--- src/rtl/intr_ctrl_pkg.sv ---
// Shared definitions for the interrupt controller: register offsets, VEC layout, source limit.
// Used by intr_ctrl, intc_prio_enc and the bus interface users.
package intr_ctrl_pkg;

    localparam int MAX_SRC       = 16;
    localparam int VEC_VALID_BIT = 31;
    localparam int IDX_W         = $clog2(MAX_SRC);

    typedef enum logic [1:0] {
        INTC_PEND = 2'd0,
        INTC_MASK = 2'd1,
        INTC_MODE = 2'd2,
        INTC_VEC  = 2'd3
    } intc_reg_e;

    // VEC word: valid flag in the top bit, winning index in the low nibble (0 when nothing pends).
    function automatic logic [31:0] vec_word(input logic valid, input logic [IDX_W-1:0] idx);
        logic [31:0] w;
        w                = 32'd0;
        w[VEC_VALID_BIT] = valid;
        w[IDX_W-1:0]     = valid ? idx : {IDX_W{1'b0}};
        return w;
    endfunction

endpackage

--- src/rtl/intr_ctrl_if.sv ---
// Bridge-side register bus of the interrupt controller (same Addr/WE/Din/Dout shape as the timers).
interface intr_ctrl_if;
    logic [31:2] Addr;
    logic        WE;
    logic [31:0] Din;
    logic [31:0] Dout;

    modport master (output Addr, output WE, output Din, input Dout);
    modport slave  (input Addr, input WE, input Din, output Dout);
endinterface

--- src/rtl/intr_ctrl_prio_enc.sv ---
// Lowest-index-wins priority encoder for the masked pending vector (index 0 = highest priority).
module intc_prio_enc
    import intr_ctrl_pkg::*;
#(
    parameter int N_SRC = 6
) (
    input  logic [N_SRC-1:0] req,
    output logic             valid,
    output logic [IDX_W-1:0] idx
);

    // Scan from the top so the lowest set index is the last one written.
    always_comb begin
        valid = 1'b0;
        idx   = {IDX_W{1'b0}};
        for (int i = N_SRC - 1; i >= 0; i--) begin
            valid = valid | req[i];
            idx   = req[i] ? IDX_W'(i) : idx;
        end
    end

endmodule

--- src/rtl/intr_ctrl.sv ---
// Interrupt controller: per-source edge/level latching, mask, registered HWInt/IRQ, bridge registers.
// Optional INTC_SYNC_EN adds a 2-flop synchronizer on every src bit ahead of edge/level sampling.
module intr_ctrl
    import intr_ctrl_pkg::*;
#(
    parameter int N_SRC = 6
) (
    input  logic             clk,
    input  logic             reset,
    intr_ctrl_if.slave       bus,
    input  logic [N_SRC-1:0] src,
    output logic [N_SRC-1:0] HWInt,
    output logic             IRQ
);

    localparam int PAD_W = 32 - N_SRC;

    logic [N_SRC-1:0] src_s;
    logic [N_SRC-1:0] src_q, pend_q, mask_q, mode_q, hw_q;
    logic [N_SRC-1:0] pend_d, mask_d, mode_d, hw_d;
    logic             irq_q, irq_d;
    logic [N_SRC-1:0] w1c_s, to_edge_s, edge_set_s;
    logic [N_SRC-1:0] din_s;
    intc_reg_e        reg_sel_s;
    logic             vec_valid_s;
    logic [IDX_W-1:0] vec_idx_s;
    logic [31:0]      dout_s;
    logic             unused_s;

`ifdef INTC_SYNC_EN
    logic [N_SRC-1:0] sync1_q, sync2_q;

    // Two-stage synchronizer for asynchronous device IRQ lines.
    always_ff @(posedge clk or negedge reset) begin
        if (!reset) begin
            sync1_q <= {N_SRC{1'b0}};
            sync2_q <= {N_SRC{1'b0}};
        end else begin
            sync1_q <= src;
            sync2_q <= sync1_q;
        end
    end

    assign src_s = sync2_q;
`else
    assign src_s = src;
`endif

    assign reg_sel_s = intc_reg_e'(bus.Addr[3:2]);
    assign din_s     = bus.Din[N_SRC-1:0];
    assign unused_s  = ^{bus.Addr[31:4], bus.Din};

    // Decode register writes into W1C strobes and new MASK/MODE values.
    always_comb begin
        w1c_s  = {N_SRC{1'b0}};
        mask_d = mask_q;
        mode_d = mode_q;
        if (bus.WE) begin
            case (reg_sel_s)
                INTC_PEND: w1c_s  = din_s;
                INTC_MASK: mask_d = din_s;
                INTC_MODE: mode_d = din_s;
                default:   w1c_s  = {N_SRC{1'b0}};
            endcase
        end else begin
            w1c_s = {N_SRC{1'b0}};
        end
    end

    // Pending update: an edge beats a same-cycle W1C; switching a bit to edge mode restarts it at 0.
    always_comb begin
        edge_set_s = src_s & ~src_q;
        to_edge_s  = mode_d & ~mode_q;
        pend_d     = ~to_edge_s & ((mode_q & (edge_set_s | (pend_q & ~w1c_s))) | (~mode_q & src_s));
        hw_d       = pend_q & mask_q;
        irq_d      = |hw_d;
    end

    // State and output registers.
    always_ff @(posedge clk or negedge reset) begin
        if (!reset) begin
            src_q  <= {N_SRC{1'b0}};
            pend_q <= {N_SRC{1'b0}};
            mask_q <= {N_SRC{1'b0}};
            mode_q <= {N_SRC{1'b0}};
            hw_q   <= {N_SRC{1'b0}};
            irq_q  <= 1'b0;
        end else begin
            src_q  <= src_s;
            pend_q <= pend_d;
            mask_q <= mask_d;
            mode_q <= mode_d;
            hw_q   <= hw_d;
            irq_q  <= irq_d;
        end
    end

    intc_prio_enc #(.N_SRC(N_SRC)) u_prio (
        .req   (pend_q & mask_q),
        .valid (vec_valid_s),
        .idx   (vec_idx_s)
    );

    // Read mux; VEC is live from the current PEND&MASK.
    always_comb begin
        dout_s = 32'd0;
        case (reg_sel_s)
            INTC_PEND: dout_s = {{PAD_W{1'b0}}, pend_q};
            INTC_MASK: dout_s = {{PAD_W{1'b0}}, mask_q};
            INTC_MODE: dout_s = {{PAD_W{1'b0}}, mode_q};
            INTC_VEC:  dout_s = vec_word(vec_valid_s, vec_idx_s);
            default:   dout_s = 32'd0;
        endcase
    end

    assign bus.Dout = dout_s;
    assign HWInt    = hw_q;
    assign IRQ      = irq_q;

endmodule

--- src/flat_wrapper.sv ---
// flat-port wrapper written by rule: the top's interface ports become plain ports
module intr_ctrl_flat import intr_ctrl_pkg::*;
#(
    parameter int N_SRC = 6
)
  (clk, reset, src, HWInt, IRQ, bus_Addr, bus_WE, bus_Din, bus_Dout);
  intr_ctrl_if bus_i ();
  input  logic clk;
  input  logic reset;
  input  logic [N_SRC-1:0] src;
  output logic [N_SRC-1:0] HWInt;
  output logic IRQ;
  input wire logic [$bits(bus_i.Addr)-1:0] bus_Addr;
  input wire logic [$bits(bus_i.WE)-1:0] bus_WE;
  input wire logic [$bits(bus_i.Din)-1:0] bus_Din;
  output wire logic [$bits(bus_i.Dout)-1:0] bus_Dout;
  assign bus_i.Addr = bus_Addr;
  assign bus_i.WE = bus_WE;
  assign bus_i.Din = bus_Din;
  assign bus_Dout = bus_i.Dout;
  intr_ctrl #(.N_SRC(N_SRC)) u_core (.clk(clk), .reset(reset), .bus(bus_i), .src(src), .HWInt(HWInt), .IRQ(IRQ));
endmodule
--- config.mk ---
export PLATFORM = ihp-sg13g2
export DESIGN_NAME = intr_ctrl_flat
export DESIGN_NICKNAME = d
export VERILOG_FILES = /design/src/rtl/intr_ctrl_pkg.sv /design/src/rtl/intr_ctrl_if.sv /design/src/rtl/intr_ctrl_prio_enc.sv /design/src/rtl/intr_ctrl.sv /design/src/flat_wrapper.sv
export SDC_FILE = /design/constraint.sdc
export NUM_CORES = 1
export LEC_CHECK = 0
export BUFFER_PORTS_ARGS = -buffer_cell sg13g2_buf_2
export CAP_MARGIN = 20
export CORE_UTILIZATION = 48
export DETAILED_ROUTE_END_ITERATION = 10
export GPL_ROUTABILITY_DRIVEN = 0
export PLACE_DENSITY = 0.87
export RECOVER_POWER = 50
export SLEW_MARGIN = 20
export SYNTH_ARGS = -nofsm -noshare
export SYNTH_HDL_FRONTEND = slang
export SYNTH_SLANG_ARGS = --single-unit
--- constraint.sdc ---
create_clock -name clk -period 1.6 [get_ports clk]
set_input_delay 0.08 -clock clk [delete_from_list [all_inputs] [get_ports clk]]
set_output_delay 0.08 -clock clk [all_outputs]
set_load 0.03 [all_outputs]
# Word level (Yosys, flattened, before mapping)
# Index checks and enable logic that the tools add are counted.
[op_classes]
eq_ne = 3
mux = 12
n_bitwise = 18
n_reduce_logical = 3
[op_table]
columns = ["cell", "count"]
rows = [
  ["$pmux W32 S4", 1],
  ["$and A6 B6 Y6", 7],
  ["$mux W6", 4],
  ["$not A6 Y6", 4],
  ["$mux W3", 7],
  ["$or A6 B6 Y6", 2],
  ["$reduce_or A6 Y1", 1],
  ["$or A1 B1 Y1", 5],
  ["$eq A2 B2 Y1 const B", 2],
  ["$eq A2 B1 Y1 const B", 1],
  ["$logic_not A2 Y1", 1],
  ["$reduce_and A2 Y1", 1],
]
[word_totals]
register_bits = 31
input_bits = 71
output_inout_bits = 39
elab_cells = 42

# Logic depth before layout (Yosys ltp)
# Gate-level depths: netlist of the first run.
[depth]
word_depth = 9
ltp_mapped = 5
ltp_nobuf = 3

# Hierarchy
# From an unflattened synthesis of the first run, not the netlist that was laid out.
[unflattened]
hier_cells = 186
area_unflattened_um2 = 2917.2
[by_module_without_submodules]
columns = ["mod", "instances", "cells_each", "area_each_um2", "seq_area_each_um2"]
rows = [
  ["intr_ctrl", 1, 174, 2804.7, 1518.7],
  ["intc_prio_enc", 1, 12, 112.5, 0.0],
]

# Worst setup path after synthesis of the first run
# No wires, ideal clock.
[synth_timing]
kind = "register -> output"
startpoint = "reg u_core.mask_q[1]"
endpoint = "out bus_Dout[1]"
t_arrival_ns = 0.657
required_time_ns = 1.520
setup_slack_ns = 0.863
path_stages_with_launch = 4
cell_sequence = "dfrbpq_1 a22oi_1 nand2b_1 o21ai_1"
[synth_via]
elab_chain_len = 5
elab_cells_between_ends = 7
classes_between = "mux (4); bitwise (3)"
[synth_lines]
columns = ["element", "line_no", "rtl"]
rows = [
  ["from (decl)", "intr_ctrl.sv:19", "logic [N_SRC-1:0] src_q, pend_q, mask_q, mode_q, hw_q;"],
  ["from (signal assigned)", "intr_ctrl.sv:84", "mask_q <= {N_SRC{1'b0}};"],
  ["from (signal assigned)", "intr_ctrl.sv:91", "mask_q <= mask_d;"],
  ["$and A6 B6 Y6", "intr_ctrl.sv:99", ".req (pend_q & mask_q),"],
  ["$mux W3 / $or A1 B1 Y1 (equally long branches) (2 in a row)", "intr_ctrl_prio_enc.sv:18, intr_ctrl_prio_enc.sv:17", ""],
  ["$mux W3", "intr_ctrl_pkg.sv:21", "w[IDX_W-1:0] = valid ? idx : {IDX_W{1'b0}};"],
  ["$pmux W32 S4 *", "intr_ctrl.sv:107", "case (reg_sel_s)"],
  ["to (decl)", "flat_wrapper.sv:16", "output wire logic [$bits(bus_i.Dout)-1:0] bus_Dout;"],
]
# Every way passes the cells marked *; elsewhere a longest branch is shown, timed or not. The select of a mux whose other input is x is not followed.

# Worst setup path after layout of the first run
[layout_timing]
startpoint = "reg u_core.pend_q[1]"
endpoint = "out bus_Dout[0]"
[layout_via]
elab_chain_len = 5
elab_cells_between_ends = 7
classes_between = "mux (4); bitwise (3)"
[layout_lines]
columns = ["element", "line_no", "rtl"]
rows = [
  ["from (decl)", "intr_ctrl.sv:19", ""],
  ["from (signal assigned)", "intr_ctrl.sv:83", "pend_q <= {N_SRC{1'b0}};"],
  ["from (signal assigned)", "intr_ctrl.sv:90", "pend_q <= pend_d;"],
  ["$and A6 B6 Y6 *", "intr_ctrl.sv:99", ""],
  ["$mux W3 / $or A1 B1 Y1 (equally long branches) (2 in a row)", "intr_ctrl_prio_enc.sv:18, intr_ctrl_prio_enc.sv:17", ""],
  ["$mux W3 *", "intr_ctrl_pkg.sv:21", ""],
  ["$pmux W32 S4 *", "intr_ctrl.sv:107", ""],
]
# Marked as above.

==> impl_results.md, run 1 <==
* Outcome: finished clean
* Top-area cell type share of the netlist area at 52.85%
* Main synth FF type: dfrbpq_1
* Post-synthesis cell count at 174
* Distinct cells, synth at 24
* # rows at 20
* Switching part of the total at between 20% and 30%
* Total Routing Usage GR at between 6 and 7%
* CP Capture Type: primary output
* PD cells at 579.1 nW/um^2
* IO Port Bufs at 30
* Leak Pwr at 169.5 nW
* Slew Limit Fails at 0
* Setup WS pre-CTS at roughly 620 ps
* Sequential share of power at 63.7%
* Initial antenna violation count at 0
* Max-cap check violation count at 0
* Vias in the first global route at 1,296
* Worst endpoint data arrival time at 940 ps
* Placeable Area at 5806 um^2
* Placed instance area at 3128 um^2
* Pint at around 1.5 mW
* CP max FO at 5
* Worst skew pair latency at 220 ps
* Register area share after synthesis at 52.85%
* Tap cells at 0
* Yosys warns at 1
* Synth top area cells: dfrbpq_1 (53%), o21ai_1 (11%), buf_1 (6.3%), nor2b_1 (5.4%), nand2_1 (3.3%)
* FF+latch count, synth at 31
* RSZ-0062 raised after global routing: no
* Slew @ Worst Pin at 213.7 ps
* Antenna Cells at 0
* # setup viols final at 0
* Largest net degree at the start of global routing at 9
* DRC Markers at 0
* Initial Util at around half
* Post-Syn Area per Cell at 16.52 um^2
* Hold Fails Final Rpt at 0
* Clk pwr share at 19.7%
* WL final at 5.129 mm
* DIE HEIGHT at 112.4 um
* Final Cycle Share at 63.75%
* Max_slew headroom at 91.48%
* H-tree levels at 3
* Grt total ovfl at 0
* CP required at 1520 ps
* CTS tree: done
* Initial DRT Pass Iterations at 4
* CTS sink cnt at 31
* Min-delay worst type: in2reg
* Vias post-DR at 1,197
* Syn-to-layout area delta at 16.60%
* CTS Buf Count at 9
* P_sw at 0.4323 mW
* Crit Path Category: reg2out
* Die width at approximately 110 um
* IO Pins at 110
* Postcts setup bufs at 0
* Final setup TNS at 0 ps
* Startpoint types: flop
* Minimum clock period at 1020 ps
* DR WL/cell at approximately 22 um
* Vias/cell at 5.250
* Final nets at 300
* Layout cell share with drive strength beyond 1 at 17.98%
* Iter 0 DRT Violations at 63
* Hold-fix buffers, CTS at 6
* Post-cts sizing count at 0
* Final ANT Viol Nets at 0
* Setup Skew at between 5 and 6 ps
* Worst-path clk slew at approximately 40 ps
* Non-Filler Cell Area, Final at ~3400 um^2
* Root buffer cell: buf_4
* Most common cell after layout, fill and taps aside: o21ai_1
* Max Root-Sink Buffers at 2
* Die area at 12,630 um^2
* Leading cell types in the layout, fill and taps excluded: o21ai_1 (36), dfrbpq_1 (31), tielo (25)
* Cell taking the most area after synthesis: dfrbpq_1
* Final Worst Setup Slack at slightly below 600 ps
* Dpl hpwl at ~4 mm
* FMAX at 980.4 MHz
* Max IR drop VDD at approximately 3.3 mV
* Mapped Area at 2874 um^2
* First-pass GRT wire length at 8.172 mm
* Max-fanout violation count at 0
* Combinational power share at 16.6%
==> Yosys cell counts, types with 2 or more instances <==
| cell | count |
|---|---|
| nand3b_1 | 2 |
| nand2_1 | 13 |
| buf_1 | 25 |
| o21ai_1 | 36 |
| nand2_2 | 5 |
| nand2b_1 | 2 |
| dfrbpq_1 | 31 |
| a22oi_1 | 6 |
| nor2b_1 | 17 |
| and2_1 | 4 |
| buf_4 | 3 |
| a21oi_1 | 3 |
| mux2_1 | 3 |
| inv_1 | 9 |
| nor4_1 | 6 |
==> registers in the layout, summed over array words and instances (netlist names) <==
| register | count |
|---|---|
| u_core.IRQ | 1 |
| u_core.HWInt | 6 |
| u_core.pend_q | 6 |
| u_core.mode_q | 6 |
| u_core.src_q | 6 |
| u_core.mask_q | 6 |
==> cell type report <==
cell class	count	area, um^2
clock inverter	1	5.443
fill	328	2455
inverter	9	48.99
tie	25	181.4
timing repair buffer	50	460.9
multi-input combinational	103	1005
clock buffer	9	130.6
sequential	31	1519
==> final timing paths <==
path | from | endpoint | slack (ps) | cells past startpoint
worst max-delay path | u_core.pend_q[1] | bus_Dout[0] | 580 | 4
worst min-delay path | bus_Din[0] | u_core.mask_q[0] | 90 | 3
worst max register to register | u_core.mask_q[3] | u_core.IRQ | 960 | 2
worst min register to register | u_core.mode_q[0] | u_core.mode_q[0] | 310 | 2
max in group asynchronous | reset | u_core.mask_q[2] | 1010 | 3
min in group asynchronous | reset | u_core.src_q[4] | 200 | 1
==> metrics by stage <==
stage / std cells / power, mW / hold WS (ps) / util (%)
2_1_floorplan: 198 / 1.466 / 112.2 / -
3_3_place_gp: 212 / 1.548 / 181.3 / 53.87
3_5_place_dp: 212 / 1.561 / 180.6 / 53.87
4_1_cts: 228 / 1.955 / 80.51 / 57.91
5_1_grt: 228 / 2.029 / 78.90 / 57.72
6_report: 228 / 1.941 / 90.19 / 57.72
==> power groups by stage <==
stage | Sequential [mW] | Combinational [mW] | Clock, mW
after floorplan | 1.26 | 0.210 | 0
after global placement | 1.24 | 0.306 | 0
after detailed placement | 1.25 | 0.315 | 0
after CTS | 1.24 | 0.324 | 0.395
after global routing | 1.25 | 0.355 | 0.427
final | 1.24 | 0.322 | 0.383
==> worst max-delay path, cell delays in order, from the launching register on <==
cell	delay, ps
dfrbpq_1	240
nand2_1	90
a221oi_1	150
a21o_1	130
buf_2	110
==> per-layer routing <==
layer   global-route usage, %  up-vias  wire length, um  part of all wire [%]
Metal5                      0        -                0                     0
Metal4                      0        0               74                   1.4
Metal3                  10.46       14             2452                    48
Metal2                  14.34      512             2602                    51
Metal1                      -      671                -                     -
==> cells by family after synthesis <==
logic type             share of synthesized area [%]
and+or+nand+nor                                16.86
AOI/OAI and AO/OA                              15.52
buffers and inverters                          11.93
DFF                                            52.85
muxes                                          2.589
other                                         0.2525
Note: power is estimated with default switching activity, not from simulation.
==> run 2: changes to the inputs <==
CORE_UTILIZATION = 45   (was 48)
PLACE_DENSITY = 0.82   (was 0.87)
clock period = 1 ns   (was 1.6 ns; I/O delays follow)
==> run 2 against run 1 <==
Final area up 3.5%. Combinational power up 77%. Global-route usage about the same. Register-to-register slack worse by 680 ps. Utilization up 0.19 points. Critical path depth unchanged. Via count up 5.9%. Clock-buffer cell count unchanged. Flip-flop and latch count unchanged. Die area up 4.6%. Total power up 64%. Setup slack worse by 570 ps. Critical path type unchanged. Critical endpoint unchanged.
==> impl_results.md, run 2 (synthesized netlist as in run 1, its figures left out) <==
* Vias/cell at 5.350
* RSZ-0062 raised after global routing: yes
* PD cells at roughly 900 nW/um^2
* FMAX at 1006 MHz
* P_sw at 0.7097 mW
* Syn-to-layout area delta at 20.64%
* Leading cell types in the layout, fill and taps excluded: o21ai_1 (36), buf_1 (28), tielo (25)
* Startpoint types: flop
* Crit Path Category: reg2out
* Dpl hpwl at roughly 4.2 mm
* Worst skew pair latency at 210 ps
* Most common cell after layout, fill and taps aside: o21ai_1
* CTS sink cnt at 31
* Iter 0 DRT Violations at ~130
* Slew Limit Fails at 0
* DIE HEIGHT at 114.9 um
* First-pass GRT wire length at 8.568 mm
* CP Capture Type: primary output
* Tap cells at 0
* Worst reg-to-reg path cell count at 4
* Final Cycle Share at a little under 100%
* Placed instance area at 3144 um^2
* DRC Markers at 0
* Max IR drop VDD at 11.50 mV
* Vias post-DR at 1,268
* Max-fanout violation count at 0
* Initial Util at just under 50%
* Final setup TNS at 0 ps
* CP required at 950 ps
* Min-delay worst type: in2reg
* Final Worst Setup Slack at 6.328 ps
* CTS Buf Count at 9
* # setup viols final at 0
* Setup Skew at 6.558 ps
* Placeable Area at ~6000 um^2
* Worst-path clk slew at 40 ps
* CP max FO at 5
* Non-Filler Cell Area, Final at 3467 um^2
* Fin cells at 237
* Hold Fails Final Rpt at 0
* Layout cell share with drive strength beyond 1 at 22.78%
* Leak Pwr at around 170 nW
* Die area at 13,210 um^2
* Switching part of the total at approximately 22%
* IO Port Bufs at 30
* Metal3 WL at 2.412 mm
* WHS Path Cells at 3
* Max-cap check violation count at 0
* Total Routing Usage GR at around 6%
* Minimum clock period at 993.7 ps
* Final nets at 309
* Slew @ Worst Pin at 230.4 ps
* Antenna Cells at 0
* Metal4 wire len at 165 um
* Grt total ovfl at 0
* Clk pwr share at a little under a fifth
* Combinational power share at 18.0%
* Vias in the first global route at approximately 1,400
* Initial antenna violation count at 0
* Total power at 3.176 mW
* Largest net degree at the start of global routing at 9
* Die width at between 100 and 150 um
* DR WL/cell at 23.53 um
* Final ANT Viol Nets at 0
* Sequential share of power at 62.8%
* IO Pins at 110
* Initial DRT Pass Iterations at 4
* WL final at roughly 5.6 mm
* H-tree levels at 3
* Max_slew headroom at 90.81%
* CTS tree: done
* Root buffer cell: buf_4
* Setup WS pre-CTS at 148.4 ps
* # rows at 20
* Worst endpoint data arrival time at 940 ps
* Pint at between 2 and 2.5 mW
* Placed cells at 213
* Wl on Metal2 at 2.998 mm
* Outcome: finished clean
* Max Root-Sink Buffers at 2
-- run 2: cell count changes in the layout (fill, tap and decap cells not counted), sizes merged --
cell  delta
buf      +9
-- run 2: worst paths after layout --
check,startpoint,end,slack [ps]
max,u_core.pend_q[1],bus_Dout[0],6
min,bus_Din[0],u_core.mask_q[0],70
max reg2reg,u_core.pend_q[1],u_core.IRQ,280
min reg2reg,u_core.pend_q[0],u_core.HWInt[0],300
max in group asynchronous,reset,u_core.mask_q[2],530
min in group asynchronous,reset,u_core.pend_q[1],170
-- run 2: power groups by stage --
stage / registers (mW) / logic (mW) / clock network (mW)
after floorplan: 2.01 / 0.336 / 0
after global placement: 1.99 / 0.493 / 0
after detailed placement: 1.99 / 0.506 / 0
after CTS: 1.98 / 0.523 / 0.630
after global routing: 2.01 / 0.627 / 0.683
final: 1.99 / 0.570 / 0.611
-- run 2: metal layers --
| layer | up-vias | share of wire, % | GRT usage [%] |
|---|---|---|---|
| Metal5 | - | 0 | 0 |
| Metal4 | 0 | 3.0 | 0.1832 |
| Metal3 | 25 | 43 | 9.421 |
| Metal2 | 551 | 54 | 15.35 |
| Metal1 | 692 | - | - |
-- run 2: area by class of cell --
class                           instances  area (um^2)
Clock buffer                            9        130.6
Clock inverter                          1        5.443
Fill cell                             342         2520
Inverter                                9        48.99
Multi-Input combinational cell        103         1009
Sequential cell                        31         1539
Tie cell                               25        181.4
Timing Repair Buffer                   59        553.4
-- run 2: critical path, stage by stage, from the launching register on --
cell and delay [ps]:
dfrbpq_2 210, nand2_1 80, a221oi_1 160, a21o_1 150, buf_4 110
-- run 2: repair_timing --
action                                  in CTS  in global routing
hold buffers                                 6                  0
endpoints found under the setup margin       2                  5
resized for setup                            1                 14
setup buffers                                0                  8
endpoints found under the hold margin        6                  0
pin swaps                                    0                  7
-- run 2: metrics by stage --
stage          hold WS, ps  utilization (%)
2_1_floorplan        82.23                -
3_3_place_gp         151.2            52.52
3_5_place_dp         151.5            52.52
4_1_cts              59.21            56.45
5_1_grt              58.36            57.91
6_report             66.27            57.91
==> run 3: changes to the inputs <==
CORE_MARGIN = 24   (was default)
PLACE_DENSITY = 0.87   (was 0.82)
==> run 3 against run 2 <==
Setup slack better by 25 ps. Sequential power hardly changed. Die area increased by 24%.
==> impl_results.md, run 3 (synthesized netlist as in run 1, its figures left out) <==
* Outcome: finished clean
* Startpoint types: flop
* Total Routing Usage GR at 4.787%
* Antenna Cells at 0
* Layout cell share with drive strength beyond 1 at approximately 22%
* Worst-path clk slew at approximately 40 ps
* Vias in the first global route at 1,286
* Final setup TNS at 0 ps
* Final ANT Viol Nets at 0
* Setup Skew at 4.427 ps
* Iter 0 DRT Violations at 77
* Worst skew pair latency at 210 ps
* Total power at 3.171 mW
* Most common cell after layout, fill and taps aside: o21ai_1
* Leak Pwr at 178.7 nW
* Max_slew headroom at 90.79%
* Syn-to-layout area delta at 20.14%
* # fillers at approximately 340
* DIE HEIGHT at about 130 um
* Dpl hpwl at 4.517 mm
* Multi-input logic area at ~1000 um^2
* # setup viols final at 0
* Max IR drop VDD at a little under 7 mV
* Initial Util at 47.71%
* WL final at 5.710 mm
* DRC Markers at 0
* Slew Limit Fails at 0
* Min-delay worst type: in2reg
* H-tree levels at 3
* CTS Buf Count at 9
* IO Port Bufs at 30
* CP max FO at 4
* Initial DRT Pass Iterations at 4
* Die width at 127.9 um
* Wl on Metal2 at between 3 and 4 mm
* Die area at 16,360 um^2
* Placed instance area at 3121 um^2
* Final Cycle Share at a little over nine tenths
* Worst path slowest cell: dfrbpq_2
* CTS sink cnt at 31
* Minimum clock period at 969.1 ps
* Max Root-Sink Buffers at 2
* # rows at 20
* Metal4 wire len at 88 um
* Worst endpoint data arrival time at 920 ps
* Reg area at ~1500 um^2
* RSZ-0062 raised after global routing: yes
* Non-Filler Cell Area, Final at approximately 3500 um^2
* Leading cell types in the layout, fill and taps excluded: o21ai_1 (36), buf_1 (31), tielo (25)
* PD cells at roughly 920 nW/um^2
* Vias post-DR at between 1,000 and 1,500
* Tap cells at 0
* Max-cap check violation count at 0
* Placed cells at 211
* Hold Fails Final Rpt at 0
* Grt total ovfl at 0
* CP Cell Sequence: a22oi_1, nand2b_1, o21ai_1, buf_2
* Placeable Area at between 6000 and 7000 um^2
* CP Capture Type: primary output
* First-pass GRT wire length at around 8.4 mm
* FMAX at 1032 MHz
* CTS tree: done
* Root buffer cell: buf_4
* Final nets at 310
* CP required at 950 ps
* Largest stage delay, worst path at 200 ps
* DR WL/cell at roughly 24 um
* Metal3 WL at 2.534 mm
* Crit Path Category: reg2out
* Fin cells at 238
* IO Pins at 110
* Largest net degree at the start of global routing at 9
* Initial antenna violation count at 0
* Slew @ Worst Pin at 231.1 ps
* Vias/cell at between 5 and 6
* Max-fanout violation count at 0
run 3: cell count changes in the layout (fill, tap and decap cells not counted), sizes merged:
cell	before	now
buf	62	63
run 3: report_power, final:
part / internal, mW / total [mW] / switching [mW]
Sequential: 1.90 / 1.99 / 0.0876
Combinational: 0.225 / 0.571 / 0.347
Clock: 0.331 / 0.608 / 0.277
Total: 2.46 / 3.17 / 0.711
run 3: worst paths after layout:
path	start	endpoint	slack, ps	depth (start not counted)
setup / recovery	u_core.pend_q[3]	bus_Dout[2]	30	4
hold / removal	bus_Din[0]	u_core.mode_q[0]	70	3
setup reg to reg	u_core.pend_q[3]	u_core.IRQ	400	2
hold reg to reg	u_core.pend_q[3]	u_core.HWInt[3]	290	1
max in group asynchronous	reset	u_core.mode_q[0]	550	2
min in group asynchronous	reset	u_core.HWInt[3]	150	1
run 3: worst max-delay path: cells and delay by family (launching register included):
| kind | cells | cell delay [ps] |
|---|---|---|
| compound gates | 2 | 270 |
| buf+inv | 1 | 160 |
| flops | 1 | 200 |
| simple gates | 1 | 90 |
run 3: timing repair:
item	in CTS	in global routing
resized for setup	1	13
pin swaps	0	8
hold buffers	6	0
hold endpoints to repair	6	0
setup buffers	0	11
endpoints found under the setup margin	1	5
run 3: cell type report:
class / instances / share of cell area (%)
clock buffers: 9 / 3.784
clock inverters: 1 / 0.1576
inverters: 9 / 1.419
multi-input cells: 103 / 29.22
flip-flops and latches: 31 / 44.61
tie cells: 25 / 5.255
repair buffers: 60 / 15.55
run 3: metrics by stage:
stage | util [%] | hold slack, ps | worst slack, ps
floorplan | - | 82.23 | 293.4
global placement | 51.81 | 150.5 | 148.3
detailed placement | 51.81 | 152.7 | 180.2
CTS | 55.72 | 58.57 | 2.276
global route | 57.32 | 61.06 | -39.92
finish | 57.32 | 68.01 | 30.91
run 3: routing by layer:
metal	part of all wire [%]	GRT usage, %
Metal3	44	7.628
Metal2	54	12.00
Metal5	0	0
Metal4	1.5	0.02879
